<file path="config.mk">
export PLATFORM = asap7
export DESIGN_NAME = tx_pkt_scheduler
export DESIGN_NICKNAME = d
export VERILOG_FILES = /design/src/rtl/tx_pkt_scheduler.sv
export SDC_FILE = /design/constraint.sdc
export NUM_CORES = 1
export LEC_CHECK = 0
export BUFFER_PORTS_ARGS = -buffer_cell BUFx2_ASAP7_75t_R
export CAP_MARGIN = 30
export CORE_MARGIN = 2
export CORE_UTILIZATION = 57
export CORNER = TC
export DETAILED_ROUTE_END_ITERATION = 10
export GPL_TIMING_DRIVEN = 0
export PLACE_DENSITY_LB_ADDON = 0.3
export SLEW_MARGIN = 10
export SYNTH_ARGS = -nofsm -noshare
export SYNTH_HDL_FRONTEND = slang
export SYNTH_SLANG_ARGS = --single-unit
</file>
<file path="constraint.sdc">
# times in ps, capacitances in fF
create_clock -name clock -period 770 [get_ports clock]
set_input_delay 192.5 -clock clock [delete_from_list [all_inputs] [get_ports clock]]
set_output_delay 192.5 -clock clock [all_outputs]
set_load 5 [all_outputs]
</file>
<file path="src/rtl/tx_pkt_scheduler.sv">
// tx_pkt_scheduler: round-robin launcher for token and data packets into the
// CRC5/CRC16 encoders. Exactly one packet is in flight: launch, wait for the
// line encoder to report it sent (or time out), then hold off for an
// inter-packet gap before accepting the next request.
module tx_pkt_scheduler #(
  parameter int unsigned IPG_CYCLES     = 4,
  parameter int unsigned TIMEOUT_CYCLES = 255
) (
  input  logic        clock,
  input  logic        reset_n,
  input  logic        tok_req,
  input  logic [18:0] tok_pkt,
  input  logic        data_req,
  input  logic [71:0] data_pkt,
  input  logic        sent,
  output logic        tok_grant,
  output logic        data_grant,
  output logic        crc5_pkt_ready,
  output logic [18:0] crc5_pkt_in,
  output logic        crc16_pkt_ready,
  output logic [71:0] crc16_pkt_in,
  output logic        busy,
  output logic        done,
  output logic        err_timeout
);

  typedef enum logic [1:0] {
    S_IDLE      = 2'd0,
    S_LAUNCH    = 2'd1,
    S_WAIT_SENT = 2'd2,
    S_GAP       = 2'd3
  } state_t;

  // Abort fires on the TIMEOUT_CYCLES-th WAIT_SENT cycle without sent.
  localparam logic [15:0] TO_LAST  = 16'(TIMEOUT_CYCLES - 1);
  localparam logic [7:0]  GAP_LAST = 8'(IPG_CYCLES - 1);

  state_t      r_state;
  logic        r_last_data;   // 1: data was served last, so token is favoured
  logic [15:0] r_wait_cnt;
  logic [7:0]  r_gap_cnt;
  logic        r_tok_grant;
  logic        r_data_grant;
  logic        r_crc5_ready;
  logic        r_crc16_ready;
  logic [18:0] r_crc5_pkt;
  logic [71:0] r_crc16_pkt;
  logic        r_busy;
  logic        r_done;
  logic        r_err;

  logic        w_pick_tok;
  logic        w_any_req;
  logic        w_wait_sat;

  // Arbitration: a lone requester wins; on contention the one not served last.
  always_comb begin
    w_any_req  = tok_req | data_req;
    w_pick_tok = tok_req & (~data_req | r_last_data);
    w_wait_sat = &r_wait_cnt;
  end

  // Scheduler FSM with all outputs registered.
  always_ff @(posedge clock or negedge reset_n) begin
    if (!reset_n) begin
      r_state       <= S_IDLE;
      r_last_data   <= 1'b1;
      r_wait_cnt    <= '0;
      r_gap_cnt     <= '0;
      r_tok_grant   <= 1'b0;
      r_data_grant  <= 1'b0;
      r_crc5_ready  <= 1'b0;
      r_crc16_ready <= 1'b0;
      r_crc5_pkt    <= '0;
      r_crc16_pkt   <= '0;
      r_busy        <= 1'b0;
      r_done        <= 1'b0;
      r_err         <= 1'b0;
    end else begin
      r_tok_grant   <= 1'b0;
      r_data_grant  <= 1'b0;
      r_crc5_ready  <= 1'b0;
      r_crc16_ready <= 1'b0;
      r_done        <= 1'b0;
      r_err         <= 1'b0;
      case (r_state)
        S_IDLE: begin
          if (w_any_req) begin
            r_state <= S_LAUNCH;
            r_busy  <= 1'b1;
            if (w_pick_tok) begin
              r_crc5_pkt   <= tok_pkt;
              r_tok_grant  <= 1'b1;
              r_crc5_ready <= 1'b1;
              r_last_data  <= 1'b0;
            end else begin
              r_crc16_pkt   <= data_pkt;
              r_data_grant  <= 1'b1;
              r_crc16_ready <= 1'b1;
              r_last_data   <= 1'b1;
            end
          end
        end
        S_LAUNCH: begin
          r_state    <= S_WAIT_SENT;
          r_wait_cnt <= '0;
        end
        S_WAIT_SENT: begin
          if (sent) begin
            r_done    <= 1'b1;
            r_state   <= S_GAP;
            r_gap_cnt <= '0;
          end else if (r_wait_cnt == TO_LAST) begin
            r_err     <= 1'b1;
            r_state   <= S_GAP;
            r_gap_cnt <= '0;
          end else if (!w_wait_sat) begin
            r_wait_cnt <= r_wait_cnt + 16'd1;
          end
        end
        S_GAP: begin
          if (r_gap_cnt == GAP_LAST) begin
            r_state <= S_IDLE;
            r_busy  <= 1'b0;
          end else begin
            r_gap_cnt <= r_gap_cnt + 8'd1;
          end
        end
        default: begin
          r_state <= S_IDLE;
          r_busy  <= 1'b0;
        end
      endcase
    end
  end

  // Drive ports straight from the output registers.
  always_comb begin
    tok_grant       = r_tok_grant;
    data_grant      = r_data_grant;
    crc5_pkt_ready  = r_crc5_ready;
    crc5_pkt_in     = r_crc5_pkt;
    crc16_pkt_ready = r_crc16_ready;
    crc16_pkt_in    = r_crc16_pkt;
    busy            = r_busy;
    done            = r_done;
    err_timeout     = r_err;
  end

endmodule

</file>
<file path="asap7_excerpts/config.mk">
# From asap7/config.mk (excerpt)
# The design's config.mk overrides what is set with ?=.
export DONT_USE_CELLS          = *x1p*_ASAP7* *xp*_ASAP7*
export DONT_USE_CELLS          += SDF* ICG*
export IO_PLACER_H             ?= M4
export IO_PLACER_V             ?= M5
export MIN_ROUTING_LAYER       ?= M2
export MIN_CLK_ROUTING_LAYER   ?= M4
export MAX_ROUTING_LAYER       ?= M7
</file>
<file path="asap7_excerpts/tech.lef">
# From asap7/lef/asap7_tech_1x_201209.lef (excerpt)
LAYER M1
  TYPE ROUTING ;
  DIRECTION VERTICAL ;
  PITCH 0.036 ;
  WIDTH 0.018 ;
END M1
LAYER M2
  TYPE ROUTING ;
  DIRECTION HORIZONTAL ;
  WIDTH 0.018 ;
  PITCH 0.045 0.036 ;
END M2
LAYER M3
  TYPE ROUTING ;
  DIRECTION VERTICAL ;
  PITCH 0.036 ;
  WIDTH 0.018 ;
END M3
LAYER M4
  TYPE ROUTING ;
  DIRECTION HORIZONTAL ;
  PITCH 0.048 ;
  WIDTH 0.024 ;
END M4
LAYER M5
  TYPE ROUTING ;
  DIRECTION VERTICAL ;
  PITCH 0.048 ;
  WIDTH 0.024 ;
END M5
LAYER M6
  TYPE ROUTING ;
  DIRECTION HORIZONTAL ;
  PITCH 0.064 ;
  WIDTH 0.032 ;
END M6
LAYER M7
  TYPE ROUTING ;
  DIRECTION VERTICAL ;
  PITCH 0.064 ;
  WIDTH 0.032 ;
  TYPE ROUTING ;
  DIRECTION VERTICAL ;
END M7
# From asap7/lef/asap7sc7p5t_28_R_1x_220121a.lef (excerpt)
SITE asap7sc7p5t
  CLASS CORE ;
  SIZE 0.054 BY 0.270 ;
END asap7sc7p5t
</file>
<file path="asap7_excerpts/setRC.tcl">
# From asap7/setRC.tcl (excerpt)
# kohm/um and fF/um, for estimates until the routed wires are extracted.
set_layer_rc -layer M2 -resistance 4.62311E-02 -capacitance 1.84542E-01
set_layer_rc -layer M3 -resistance 3.63251E-02 -capacitance 1.53955E-01
set_layer_rc -layer M4 -resistance 2.03083E-02 -capacitance 1.89434E-01
set_layer_rc -layer M5 -resistance 1.93005E-02 -capacitance 1.71593E-01
set_layer_rc -layer M6 -resistance 1.18619E-02 -capacitance 1.76146E-01
set_layer_rc -layer M7 -resistance 1.25311E-02 -capacitance 1.47030E-01
set_wire_rc -signal -resistance 3.23151E-02 -capacitance 1.73323E-01
set_wire_rc -clock -resistance 5.13971E-02 -capacitance 1.44549E-01
</file>
<file path="asap7_excerpts/cells.lib">
/* Parts of the Liberty data used for synthesis and timing (excerpt, values as in the source). It
   holds, for a selection of cell families, the type with the most total area after synthesis (run
   1). It also covers part of the worst setup path after synthesis (run 1). Delay tables are given
   for some arcs of that path, cut to the rows and columns near its slews and loads. Of an arc's
   conditions, only those that set its delay on the path are kept. All files have the units and
   conditions of the first. Other cells, attributes and tables are omitted. */
/* asap7/lib/NLDM/asap7sc7p5t_AO_RVT_TT_nldm_211120.lib.gz */
library (asap7sc7p5t_AO_RVT_TT_nldm_211120) {
  delay_model : table_lookup;
  capacitive_load_unit (1,ff);
  leakage_power_unit : "1pW";
  time_unit : "1ps";
  voltage_unit : "1V";
  nom_temperature : 25;
  nom_voltage : 0.7;
  operating_conditions (PVT_0P7V_25C) {
    process : 1;
    temperature : 25;
    voltage : 0.7;
  }
  lu_table_template (delay_template_7x7_x1) {
    variable_1 : input_net_transition;
    variable_2 : total_output_net_capacitance;
  }
  cell (AO21x1_ASAP7_75t_R) {
    area : 0.08748;
    leakage_power () {
      value : 121.333;
    }
    pin (Y) {
      direction : output;
      function : "(A1 * A2) + (B)";
      timing () {
        related_pin : "B";
        timing_sense : positive_unate;
        timing_type : combinational;
        when : "(!A1 * A2)";
        cell_fall (delay_template_7x7_x1) {
          index_1 ("5, 10, 20");
          index_2 ("1.44, 2.88");
          values ( \
            "23.8612, 29.1279", \
            "25.1099, 30.3734", \
            "27.6486, 32.9208" \
          );
        }
      }
    }
    pin (A1) {
      direction : input;
      capacitance : 0.556025;
      rise_capacitance : 0.556025;
      fall_capacitance : 0.547479;
    }
    pin (A2) {
      direction : input;
      capacitance : 0.57002;
      rise_capacitance : 0.57002;
      fall_capacitance : 0.56961;
    }
    pin (B) {
      direction : input;
      capacitance : 0.570737;
      rise_capacitance : 0.56451;
      fall_capacitance : 0.570737;
    }
  }
}
/* asap7/lib/NLDM/asap7sc7p5t_INVBUF_RVT_TT_nldm_220122.lib.gz */
library (asap7sc7p5t_INVBUF_RVT_TT_nldm_211120) {
  lu_table_template (delay_template_7x7_x1) {
    variable_1 : input_net_transition;
    variable_2 : total_output_net_capacitance;
  }
  cell (BUFx12f_ASAP7_75t_R) {
    area : 0.26244;
    pin (Y) {
      direction : output;
      function : "A";
      timing () {
        related_pin : "A";
        timing_sense : positive_unate;
        timing_type : combinational;
        cell_fall (delay_template_7x7_x1) {
          index_1 ("10, 20");
          index_2 ("5.76, 11.52, 23.04");
          values ( \
            "18.1214, 20.4883, 24.4453", \
            "21.6225, 23.9807, 27.9103" \
          );
        }
      }
    }
    pin (A) {
      direction : input;
      capacitance : 2.34288;
      rise_capacitance : 2.34288;
      fall_capacitance : 2.34141;
    }
  }
  cell (INVx1_ASAP7_75t_R) {
    area : 0.04374;
    leakage_power () {
      value : 51.1588;
    }
    pin (Y) {
      direction : output;
      function : "!A";
    }
    pin (A) {
      direction : input;
      capacitance : 0.619928;
      rise_capacitance : 0.619928;
      fall_capacitance : 0.619647;
    }
  }
}
/* asap7/lib/NLDM/asap7sc7p5t_OA_RVT_TT_nldm_211120.lib.gz */
library (asap7sc7p5t_OA_RVT_TT_nldm_211120) {
  lu_table_template (delay_template_7x7_x1) {
    variable_1 : input_net_transition;
    variable_2 : total_output_net_capacitance;
  }
  cell (OAI22x1_ASAP7_75t_R) {
    area : 0.1458;
    pin (Y) {
      direction : output;
      function : "(!A1 * !A2) + (!B1 * !B2)";
      timing () {
        related_pin : "B2";
        timing_sense : negative_unate;
        timing_type : combinational;
        when : "(A1 * A2 * !B1)";
        cell_rise (delay_template_7x7_x1) {
          index_1 ("10, 20");
          index_2 ("0.72, 1.44");
          values ( \
            "13.6319, 16.5151", \
            "16.9102, 19.8147" \
          );
        }
      }
    }
    pin (A1) {
      direction : input;
      capacitance : 1.07027;
      rise_capacitance : 1.05422;
      fall_capacitance : 1.07027;
    }
    pin (A2) {
      direction : input;
      capacitance : 1.2082;
      rise_capacitance : 1.2082;
      fall_capacitance : 1.20629;
    }
    pin (B1) {
      direction : input;
      capacitance : 0.978748;
      rise_capacitance : 0.977069;
      fall_capacitance : 0.978748;
    }
    pin (B2) {
      direction : input;
      capacitance : 1.12179;
      rise_capacitance : 1.12179;
      fall_capacitance : 1.1063;
    }
  }
}
/* asap7/lib/NLDM/asap7sc7p5t_SEQ_RVT_TT_nldm_220123.lib */
library (asap7sc7p5t_SEQ_RVT_TT_nldm_220123) {
  cell (DFFASRHQNx1_ASAP7_75t_R) {
    area : 0.37908;
    leakage_power () {
      value : 288.555;
    }
    pin (QN) {
      direction : output;
      function : "IQN";
    }
    pin (CLK) {
      direction : input;
      capacitance : 0.462899;
      rise_capacitance : 0.462899;
      fall_capacitance : 0.461096;
    }
    pin (D) {
      direction : input;
      capacitance : 0.561679;
      rise_capacitance : 0.561679;
      fall_capacitance : 0.558755;
    }
    pin (RESETN) {
      direction : input;
      capacitance : 0.73979;
      rise_capacitance : 0.73979;
      fall_capacitance : 0.737324;
    }
    pin (SETN) {
      direction : input;
      capacitance : 1.07945;
      rise_capacitance : 1.07724;
      fall_capacitance : 1.07945;
    }
    ff (IQN,IQNN) {
      clear : "!SETN";
      clocked_on : "CLK";
      next_state : "!D";
      preset : "!RESETN";
    }
  }
}
/* asap7/lib/NLDM/asap7sc7p5t_SIMPLE_RVT_TT_nldm_211120.lib.gz */
library (asap7sc7p5t_SIMPLE_RVT_TT_nldm_211120) {
  lu_table_template (delay_template_7x7_x1) {
    variable_1 : input_net_transition;
    variable_2 : total_output_net_capacitance;
  }
  cell (NOR2x1_ASAP7_75t_R) {
    area : 0.08748;
    leakage_power () {
      value : 82.0628;
    }
    pin (Y) {
      direction : output;
      function : "(!A * !B)";
    }
    pin (A) {
      direction : input;
      capacitance : 1.00136;
      rise_capacitance : 0.963743;
      fall_capacitance : 1.00136;
    }
    pin (B) {
      direction : input;
      capacitance : 1.01718;
      rise_capacitance : 1.01718;
      fall_capacitance : 1.01471;
    }
  }
  cell (OR3x1_ASAP7_75t_R) {
    area : 0.08748;
    pin (Y) {
      direction : output;
      function : "(A) + (B) + (C)";
      timing () {
        related_pin : "C";
        timing_sense : positive_unate;
        timing_type : combinational;
        cell_fall (delay_template_7x7_x1) {
          index_1 ("5, 10");
          index_2 ("1.44, 2.88");
          values ( \
            "31.5357, 37.4773", \
            "32.6708, 38.621" \
          );
        }
      }
    }
    pin (A) {
      direction : input;
      capacitance : 0.591509;
      rise_capacitance : 0.591509;
      fall_capacitance : 0.589412;
    }
    pin (B) {
      direction : input;
      capacitance : 0.553062;
      rise_capacitance : 0.541743;
      fall_capacitance : 0.553062;
    }
    pin (C) {
      direction : input;
      capacitance : 0.553348;
      rise_capacitance : 0.540973;
      fall_capacitance : 0.553348;
    }
  }
  cell (OR4x1_ASAP7_75t_R) {
    area : 0.10206;
    pin (Y) {
      direction : output;
      function : "(A) + (B) + (C) + (D)";
      timing () {
        related_pin : "C";
        timing_sense : positive_unate;
        timing_type : combinational;
        cell_fall (delay_template_7x7_x1) {
          index_1 ("20, 40");
          index_2 ("0.72, 1.44");
          values ( \
            "39.0437, 43.1296", \
            "42.902, 46.9748" \
          );
        }
      }
    }
    pin (A) {
      direction : input;
      capacitance : 0.596175;
      rise_capacitance : 0.596175;
      fall_capacitance : 0.592498;
    }
    pin (B) {
      direction : input;
      capacitance : 0.551855;
      rise_capacitance : 0.541074;
      fall_capacitance : 0.551855;
    }
    pin (C) {
      direction : input;
      capacitance : 0.547777;
      rise_capacitance : 0.537029;
      fall_capacitance : 0.547777;
    }
    pin (D) {
      direction : input;
      capacitance : 0.567232;
      rise_capacitance : 0.554792;
      fall_capacitance : 0.567232;
    }
  }
}
</file>
== Cells and area after synthesis (run 1), for the excerpt's cell types ==
{| class="wikitable"
|+ Cells by type
! cell type !! number !! area (um^2)
|-
| DFFASRHQNx1 || 123 || 46.627
|-
| AO21x1 || 99 || 8.661
|-
| NOR2x1 || 96 || 8.398
|-
| INVx1 || 122 || 5.336
|-
| OAI22x1 || 13 || 1.895
|-
| OR3x1 || 18 || 1.575
|-
| OR4x1 || 5 || 0.510
|-
| BUFx12f || 1 || 0.262
|-
| other types (22) || 109 || 11.183
|-
| all cells || 586 || 84.447
|}

== Cell delays on the worst setup path before layout (run 1) ==
No wires, ideal clock.

* Kind: input to register
* Input arrival: 192.5 ps

{| class="wikitable"
|+ Arcs
! cell type !! pins !! edge in and out !! input slew (ps) !! load (fF) !! arc delay (ps)
|-
| OR3x1 || C->Y || fall->fall || 0.0 || 1.70 || 31.5
|-
| AO21x1 || B->Y || fall->fall || 18.9 || 2.58 || 31.6
|-
| OR4x1 || C->Y || fall->fall || 21.8 || 0.63 || 38.9
|-
| BUFx3 || A->Y || fall->fall || 13.6 || 5.66 || 25.5
|-
| BUFx12f || A->Y || fall->fall || 17.3 || 10.94 || 22.8
|-
| OAI22x1 || B2->Y || fall->rise || 11.9 || 0.56 || 13.6
|}

* Arrival time: 356.3 ps
* Required time: 741.5 ps
* Path slack: 385.2 ps

==> results of run 1 <==
Yosys cell counts, types with 2 or more instances:
| library cell | count |
|---|---|
| OAI22x1 | 13 |
| OR5x1 | 4 |
| BUFx6f | 2 |
| BUFx2 | 27 |
| OR2x2 | 7 |
| AND5x1 | 4 |
| OR4x1 | 5 |
| NAND2x1 | 10 |
| OA211x2 | 5 |
| AOI21x1 | 3 |
| AOI221x1 | 6 |
| AND2x2 | 8 |
| DFFASRHQNx1 | 123 |
| AO21x1 | 99 |
| NOR2x1 | 96 |
| OR3x1 | 18 |
| AOI22x1 | 2 |
| OA21x2 | 9 |
| INVx1 | 122 |
| AND3x1 | 3 |
| OR4x2 | 2 |
| AND4x1 | 4 |
| OAI21x1 | 7 |
area by class of cell:
cell class | instances | share of cell area
Buffer | 31 | 0.0232
Clock inverter | 9 | 0.00636
Tap cell | 88 | 0.0228
Tie cell | 123 | 0.0479
Inverter | 122 | 0.0475
Multi-Input combinational cell | 309 | 0.265
Sequential cell | 123 | 0.415
Timing Repair Buffer | 195 | 0.132
Clock buffer | 23 | 0.0396
cells in the final DEF (no fill, tap or decap), types with 3 or more instances in the layout:
cell         synthesis  routed
AO21x1              99      99
OAI21x1              7       7
BUFx10               0      17
AND3x1               3       3
BUFx8                0       5
AOI221x1             6       6
NAND2x1             10      10
TIEHIx1              1     123
OA211x2              5       5
AND4x1               4       4
BUFx2               27     219
OAI22x1             13      13
OA21x2               9       9
NOR2x1              96      96
DFFASRHQNx1        123     123
OR3x1               18      18
AND2x2               8       8
AOI21x1              3       3
AND5x1               4       4
OR4x1                5       5
OR5x1                4       4
INVx1              122     122
OR2x2                7       7
INVx3                0       6
cell families after synthesis:
family,count (synthesis)
flops,123
compound gates,147
other cells,1
buf+inv,153
simple gates,162
critical path, cell delays in order, from the launching register on:
cell and delay (ps):
DFFASRHQNx1 55, INVx1 14, BUFx2 19, BUFx2 26
layer usage:
layer | part of all wire | track usage | wire, microns | vias to the layer above
M7 | 0 | 0 | 0 | -
M1 | - | - | - | 2415
M6 | 0 | 0 | 0 | 0
M3 | 0.46 | 0.179 | 938 | 591
M4 | 0.14 | 0.0420 | 286 | 130
M2 | 0.32 | 0.202 | 655 | 3380
M5 | 0.081 | 0.0485 | 165 | 0
how the worst min path moves through the flow:
stage	start	to	slack [ps]	depth (start not counted)
floorplan	r_gap_cnt[7]	r_gap_cnt[7]	57	1
global placement	r_gap_cnt[7]	r_gap_cnt[7]	60	1
detailed placement	r_gap_cnt[7]	r_gap_cnt[7]	60	1
CTS	r_gap_cnt[7]	r_gap_cnt[7]	61	1
global route	r_gap_cnt[7]	r_gap_cnt[7]	64	1
finish	r_gap_cnt[7]	r_gap_cnt[7]	61	1
report_power, final:
part / leakage, nW / total, mW / switching [mW] / internal, mW
sequential: 21.8 / 0.363 / 0.0642 / 0.299
combinational: 47.2 / 0.467 / 0.276 / 0.192
clock: 7.32 / 0.200 / 0.0774 / 0.122
sequential cells by signal, indices dropped and copies added (netlist names):
signal / cells
crc5_pkt_ready: 1
err_timeout: 1
done: 1
r_wait_cnt: 16
crc16_pkt_in: 72
crc5_pkt_in: 19
r_gap_cnt: 8
r_last_data: 1
crc16_pkt_ready: 1
busy: 1
r_state: 2
through the flow:
stage	area, sq um	hold slack, ps
final	112	60.7
after floorplan	89.8	57.2
after CTS	112	60.7
after detailed placement	107	59.8
after global routing	112	64.3
after global placement	106	60.0
==> metrics, run 1 <==
Synth top area share 0.552; CTS tree built; Max-slew headroom 0.677; first drt pass iteration count 4; Worst-Margin Slew just over 100 ps; sequential share of the synthesized area 0.552; combinational family with the most area after synthesis compound AO/OA/AOI/OAI gates; status complete, no violations; synth warn 1; global-route wire length before repair around 3200 microns; multi-input combinational cell area 29.8 sq um; worst reg2reg path endpoint r_wait_cnt[11]; pre-CTS setup slack 334 ps; total CTS buffers 17; Post-CTS Setup Repair Bufs 0; fin util 0.782; Routability Congestion about 0.57; simple-gate share of the synthesized area 0.174; WL/cell approximately 2 microns; Worst EP required 578 ps; detailed placer's ending HPWL 1620 microns; setup tns final 0 ps; ys async rst share 1.00; critical path capture point type primary output; Final setup viols 0; gr ovfl total 0; share of cells above drive strength 1 0.309; fraction of the cycle the final worst path needs 0.506; Fin. Hold Viols 0; RSZ-0062 raised after global routing false; Slew Viols, Final 0; Global Route Usage Sum 0.0951; Tmin final 390 ps; Adder-Cell Fraction of Synth Area 0; Worst R2R Setup Slack 417 ps; data arrival time of the worst path 197 ps; I/O pin cnt 194; Max VDD drop around 2200 uV; Static Leak 76.3 nW; mapped cell area roughly 84 sq um; skew final 4.77 ps; Layout fillers 661; Die Wd 16.2 microns; port bufs 193; cells on worst reg2reg path 6; Final WS setup between 300 and 400 ps; Resized cells post-CTS 0; cts hold-fix bufs 0; Die H 16.2 microns; nets@finish 1,018; ANT nets after route 0; Reg2Reg Launch Point r_wait_cnt[1]; clock latency on the worst-skew pair roughly 83 ps; vias in the first global route 6,038; Worst-path clk slew 14 ps; Power per Cell Area 9170 mW/mm^2; Setup crit start kind flop; syn_area_per_cell 0.144 sq um; Syn Inst Count 586; Max FO, Critical Path 2; post-synthesis cell type count 30; flops & latches, synth 123; Die ar. 262 sq um; post-synthesis compound-gate area fraction 0.180; Inserted Diodes 0; Iteration-0 DRC Markers 163; Max Cap Viol 0; cell row count 44; Critical Path Sink tok_grant; class of the most critical hold timing path flop to flop; final wirelength between 2000 and 2500 microns; register area 46.6 sq um; Crit Path Class flop to primary output; crit path from crc5_pkt_ready; clock buffer depth 2; total power between 1 and 1.5 mW; core area 144 sq um; htree depth 4; largest net degree at the start of global routing 50; TritonCTS Sinks around 120; residual DRC count 0; Finished Layout Cells slightly above 1,000; Peak Freq 2570 MHz; vias per std cell 6.37; DR vias 6,516; largest cells by area after synthesis DFFASRHQNx1 55%, AO21x1 10%, NOR2x1 9.9%; XOR/XNOR Fraction of Synth Area 0; Area Growth Syn to Fin 33.1%; root buf cell BUFx4; Initial Util 0.588; largest area contributor in the netlist DFFASRHQNx1; placed instance count around 990; Top FF cell, synth DFFASRHQNx1
No activity file was read; power rests on OpenSTA's default activity.
==> run 2: changes to the inputs <==
- CORE_UTILIZATION: 57 -> 48
- clock period: 770 -> 339 ps (I/O delays scaled with it)
==> metrics, run 2 (same netlist as run 1, synthesis figures left out) <==
clock latency on the worst-skew pair 83 ps (about the same); fin util 0.665 (was 0.782); Clock Power Share 0.200 (was 0.194); M4 Usage GRT 0.0388 (was 0.0420); Tmin final 332 ps; grt M3 use 0.134 (was 0.179); I/O pin cnt 194 (unchanged); GR peak layer M2 (unchanged); Routability Congestion 0.542 (was 0.569); class of the most critical hold timing path input pin to asynchronous set/reset pin (was flop to flop); Finished Layout Cells 1,041 (was 1,023); Max FO, Critical Path 10 (was 2); TritonCTS Sinks 123 (unchanged); Seq pwr share 0.348 (was 0.352); Initial Util 0.495 (was 0.588); vias in the first global route 5,855 (was 6,038); crit-path max cell delay 70 ps (was 55 ps); data arrival time of the worst path 391 ps (was 197 ps); Slowest-stage cell, CP DFFASRHQNx1 (unchanged); WL/cell 1.91 microns (was 2.00 microns); Die H 17.3 microns (was 16.2 microns); port bufs 193 (unchanged); Worst-path clk slew 14 ps (about the same); register area 46.6 sq um (unchanged); status complete, no violations (unchanged); most common cell after layout, fill and taps aside BUFx2 (unchanged); htree depth 4 (unchanged); Worst EP required 398 ps (was 578 ps); total CTS buffers 17 (unchanged); worst path buffer plus inverter count 1 (was 3); core area 171 sq um (was 144 sq um); largest net degree at the start of global routing 49 (was 50); Global Route Usage Sum 0.0816 (was 0.0951); critical path's most frequent cell OR4x1 (was BUFx2); Inserted Diodes 0 (unchanged); Final WS setup 7.02 ps (was 380 ps); sw frac 0.400 (was 0.405); cell row count 48 (was 44); Peak Freq 3010 MHz; ANT nets after route 0 (unchanged); fraction of the cycle the final worst path needs 0.979; CTS tree built (unchanged); Max VDD drop 4830 uV (was 2240 uV); skew final 4.87 ps (was 4.77 ps); share of cells above drive strength 1 0.316 (was 0.309); Non-Filler Cell Area, Final 114 sq um (was 112 sq um); Final setup viols 0 (unchanged); placed cell areas 107 sq um (about the same); DR vias 6,416 (was 6,516); Static Leak 78.6 nW (was 76.3 nW); Top delay family on crit path simple AND/OR/NAND/NOR gates (was buffers and inverters); Power per Cell Area 20,700 mW/mm^2 (was 9170 mW/mm^2); global-route wire length before repair 3150 microns (was 3210 microns); pre-CTS setup slack -9.77 ps (was 334 ps); commonest cells after routing, fill and taps aside 220 x BUFx2, 123 x DFFASRHQNx1, 123 x TIEHIx1 (was 219 x BUFx2, 123 x DFFASRHQNx1, 123 x TIEHIx1); total power 2.35 mW (was 1.03 mW); Setup crit start kind flop (unchanged); max reg flops 72 (unchanged); nets@finish 1,028 (was 1,018); combinational group share of total power 0.453 (was 0.454); residual DRC count 0 (unchanged); routed wl M3 823 microns (was 938 microns); Iteration-0 DRC Markers 121 (was 163); routing usage on M2 0.188 (was 0.202); root buf cell BUFx4 (unchanged); switching pwr 941 uW (was 417 uW); critical path capture point type flop (was primary output); M4 WL post-DR 261 microns (was 286 microns); Max-slew headroom 0.623 (was 0.677); placed instance count 999 (was 991); detailed placer's ending HPWL 1550 microns (was 1620 microns); Max Cap Viol 0 (unchanged); Die Wd 17.3 microns (was 16.2 microns); worst-path cell chain OR5x1 > BUFx6f > OR4x1 > OR4x1 > OA211x2 > OAI22x1 (was INVx1 > BUFx2 > BUFx2); Pint 1.41 mW (was 613 uW); wl on M2 732 microns (was 655 microns); Slew Viols, Final 0 (unchanged); vias per std cell 6.16 (was 6.37); clock buffer depth 2 (unchanged); gr ovfl total 0 (unchanged); Crit Path Class flop to flop (was flop to primary output); Area Growth Syn to Fin 34.6% (was 33.1%); multi-input combinational cell area 29.8 sq um (unchanged); Fin. Hold Viols 0 (unchanged); Layout fillers 894 (was 661); final wirelength 1990 microns (was 2050 microns); Die ar. 298 sq um (was 262 sq um); Worst-Margin Slew 121 ps (was 103 ps); first drt pass iteration count 4 (unchanged)
run 2: changes by cell type in the layout (fill, tap and decap cells not counted), sizes merged:
cell | before | now
INV | 131 | 129
BUF | 249 | 261
run 2: cell type report:
| class | instances | share of cell area |
|---|---|---|
| Buffer | 31 | 0.0231 |
| Sequential cell | 123 | 0.410 |
| Clock inverter | 7 | 0.00526 |
| Multi-Input combinational cell | 309 | 0.263 |
| Inverter | 122 | 0.0470 |
| Timing Repair Buffer | 205 | 0.138 |
| Clock buffer | 25 | 0.0414 |
| Tie cell | 123 | 0.0473 |
| Tap cell | 96 | 0.0246 |
run 2: worst paths after layout:
kind                                    start               to  slack, ps  cells past startpoint
max in group asynchronous             reset_n  crc5_pkt_in[17]        183                      3
worst max register to register  r_wait_cnt[0]    r_wait_cnt[7]          7                      6
worst min register to register   r_gap_cnt[7]     r_gap_cnt[7]         60                      1
worst max-delay path            r_wait_cnt[0]    r_wait_cnt[7]          7                      6
worst min-delay path                  reset_n  crc16_pkt_ready         18                      1
min in group clock                data_pkt[0]  crc16_pkt_in[0]         22                      2
run 2: per-stage QoR:
step | hold slack [ps] | setup TNS, ps
after detailed placement | 60.2 | -36.2
after global placement | 60.6 | -89.3
final | 17.6 | 0
after global routing | 13.9 | -2.45
after CTS | 18.7 | 0
after floorplan | 57.2 | 0
run 2: power by group through the flow:
stage	sequential [mW]	clock, mW	combinational, mW
floorplan	0.814	0	0.784
global placement	0.828	0	1.05
detailed placement	0.829	0	1.06
CTS	0.819	0.475	1.07
global route	0.830	0.492	1.12
finish	0.818	0.470	1.07
run 2: what timing repair did:
item                                    in CTS  in global routing
hold buffers                                 0                  0
endpoints found under the setup margin       4                  6
pin swaps                                    0                  2
setup buffers                                5                  5
resized for setup                            0                  1
hold endpoints to repair                     0                  0
run 2: per-layer routing:
layer  vias to the layer above  share of wire
M5                           2          0.086
M7                           -              0
M1                        2435              -
M6                           0              0
M4                         127           0.13
M3                         476           0.41
M2                        3376           0.37
==> run 3: changes to the inputs <==
- CORE_UTILIZATION: 48 -> 45
==> metrics, run 3 (same netlist as run 1, synthesis figures left out) <==
status complete, no violations (unchanged); cell row count 50 (was 48); I/O pin cnt 194 (unchanged); total CTS buffers 17 (unchanged); Finished Layout Cells 1,042 (was 1,041); Tmin final 334 ps (was 332 ps); setup tns final 0 ps (unchanged); first drt pass iteration count 4 (unchanged); Crit Path Class flop to flop (unchanged); share of cells above drive strength 1 0.314 (was 0.316); class of the most critical hold timing path input pin to asynchronous set/reset pin (unchanged); Inserted Diodes 0 (unchanged); ANT nets after route 0 (unchanged); placed instance count 1,003 (was 999); WL/cell 1.92 microns (was 1.91 microns); CTS tree built (unchanged); Initial Util 0.460 (was 0.495); max reg flops 72 (unchanged); Slowest-stage cell, CP DFFASRHQNx1 (unchanged); Die Wd 17.7 microns (was 17.3 microns); Iteration-0 DRC Markers 140 (was 121); Die ar. 313 sq um (was 298 sq um); pre-CTS setup slack -9.57 ps (was -9.77 ps); Resized cells post-CTS 0 (unchanged); critical path capture point type flop (unchanged); Final WS setup 5.28 ps (was 7.02 ps); Worst-path clk slew 14 ps (about the same); grt M3 use 0.129 (was 0.134); vias in the first global route 5,743 (was 5,855); Worst EP required 397 ps (was 398 ps); worst path buffer plus inverter count 1 (unchanged); M4 Usage GRT 0.0391 (was 0.0388); routing usage on M2 0.175 (was 0.188); Routability Congestion 0.541 (was 0.542); residual DRC count 0 (unchanged); port bufs 193 (unchanged); Final setup viols 0 (unchanged); gr ovfl total 0 (unchanged); worst-path cell chain AND4x1 > AND5x1 > AO21x1 > BUFx2 > AOI221x1 > OAI22x1 (was OR5x1 > BUFx6f > OR4x1 > OR4x1 > OA211x2 > OAI22x1); GR peak layer M2 (unchanged); final hold slack 10.2 ps (was 17.6 ps); Slew Viols, Final 0 (unchanged); vias per std cell 6.19 (was 6.16); core area 184 sq um (was 171 sq um); Max Cap Viol 0 (unchanged); DR vias 6,447 (was 6,416); RSZ-0062 raised after global routing false; Worst-Margin Slew 101 ps (was 121 ps); detailed placer's ending HPWL 1550 microns (about the same); total power 2.36 mW (was 2.35 mW); clock latency on the worst-skew pair 83 ps (about the same); Max FO, Critical Path 10 (unchanged); clock buffer depth 2 (unchanged); Peak Freq 3000 MHz (was 3010 MHz); crit-path max cell delay 78 ps (was 70 ps); Static Leak 78.4 nW (was 78.6 nW); cts hold-fix bufs 0 (unchanged); TritonCTS Sinks 123 (unchanged); Max-slew headroom 0.685 (was 0.623); Die H 17.7 microns (was 17.3 microns); commonest cells after routing, fill and taps aside 221 x BUFx2, 123 x DFFASRHQNx1, 123 x TIEHIx1 (was 220 x BUFx2, 123 x DFFASRHQNx1, 123 x TIEHIx1); fraction of the cycle the final worst path needs 0.984 (was 0.979); Setup crit start kind flop (unchanged); Max VDD drop 4670 uV (was 4830 uV); data arrival time of the worst path 392 ps (was 391 ps); Global Route Usage Sum 0.0772 (was 0.0816); root buf cell BUFx4 (unchanged); Top delay family on crit path compound AO/OA/AOI/OAI gates (was simple AND/OR/NAND/NOR gates); final wirelength 2000 microns (was 1990 microns); nets@finish 1,025 (was 1,028); htree depth 4 (unchanged); skew final 4.80 ps (was 4.87 ps); most common cell after layout, fill and taps aside BUFx2 (unchanged); Area Growth Syn to Fin 34.7% (was 34.6%); largest net degree at the start of global routing 51 (was 49); Fin. Hold Viols 0 (unchanged); global-route wire length before repair 3140 microns (was 3150 microns); Power per Cell Area 20,700 mW/mm^2 (about the same)
## run 3: cell count changes in the layout (fill, tap and decap cells not counted), sizes merged
cell	delta
INV	-1
BUF	-2
## run 3: worst paths after layout
path                                start          endpoint  slack, ps  cells after the start
max reg2reg                r_wait_cnt[10]     r_wait_cnt[4]          5                      6
min                               reset_n  crc16_pkt_in[48]         10                      1
min reg2reg                  r_gap_cnt[7]      r_gap_cnt[7]         62                      1
min in group clock             tok_pkt[3]    crc5_pkt_in[3]         21                      2
max in group asynchronous         reset_n       r_last_data        207                      2
max                        r_wait_cnt[10]     r_wait_cnt[4]          5                      6
## run 3: what timing repair did
item / CTS / global route
setup buffers: 4 / 3
pin swaps: 0 / 2
setup endpoints to repair: 4 / 4
## run 3: power by group
| part | switching, mW | internal (mW) |
|---|---|---|
| registers | 0.140 | 0.678 |
| clock network | 0.181 | 0.301 |
| logic | 0.619 | 0.439 |
## run 3: through the flow
stage,utilization,instance area [sq um]
6_report,0.619,114
5_1_grt,0.619,114
4_1_cts,0.618,113
2_1_floorplan,-,89.8
3_3_place_gp,0.581,107
3_5_place_dp,0.586,108
## run 3: cell type report
cell class	count	area [sq um]
sequential	123	46.6
multi-input combinational	309	29.8
fill	1033	70.0
buffer	31	2.61
clock buffer	26	4.88
tap	100	2.92
clock inverter	6	0.554
inverter	122	5.34
timing repair buffer	202	15.6
tie	123	5.38
## run 3: routing by layer
layer,wire length (microns),share of wire,vias up
M2,776,0.39,3453
M1,-,-,2429
M7,0,0,-
M5,168,0.084,4
M6,0,0,0
M4,230,0.11,131
M3,825,0.41,430
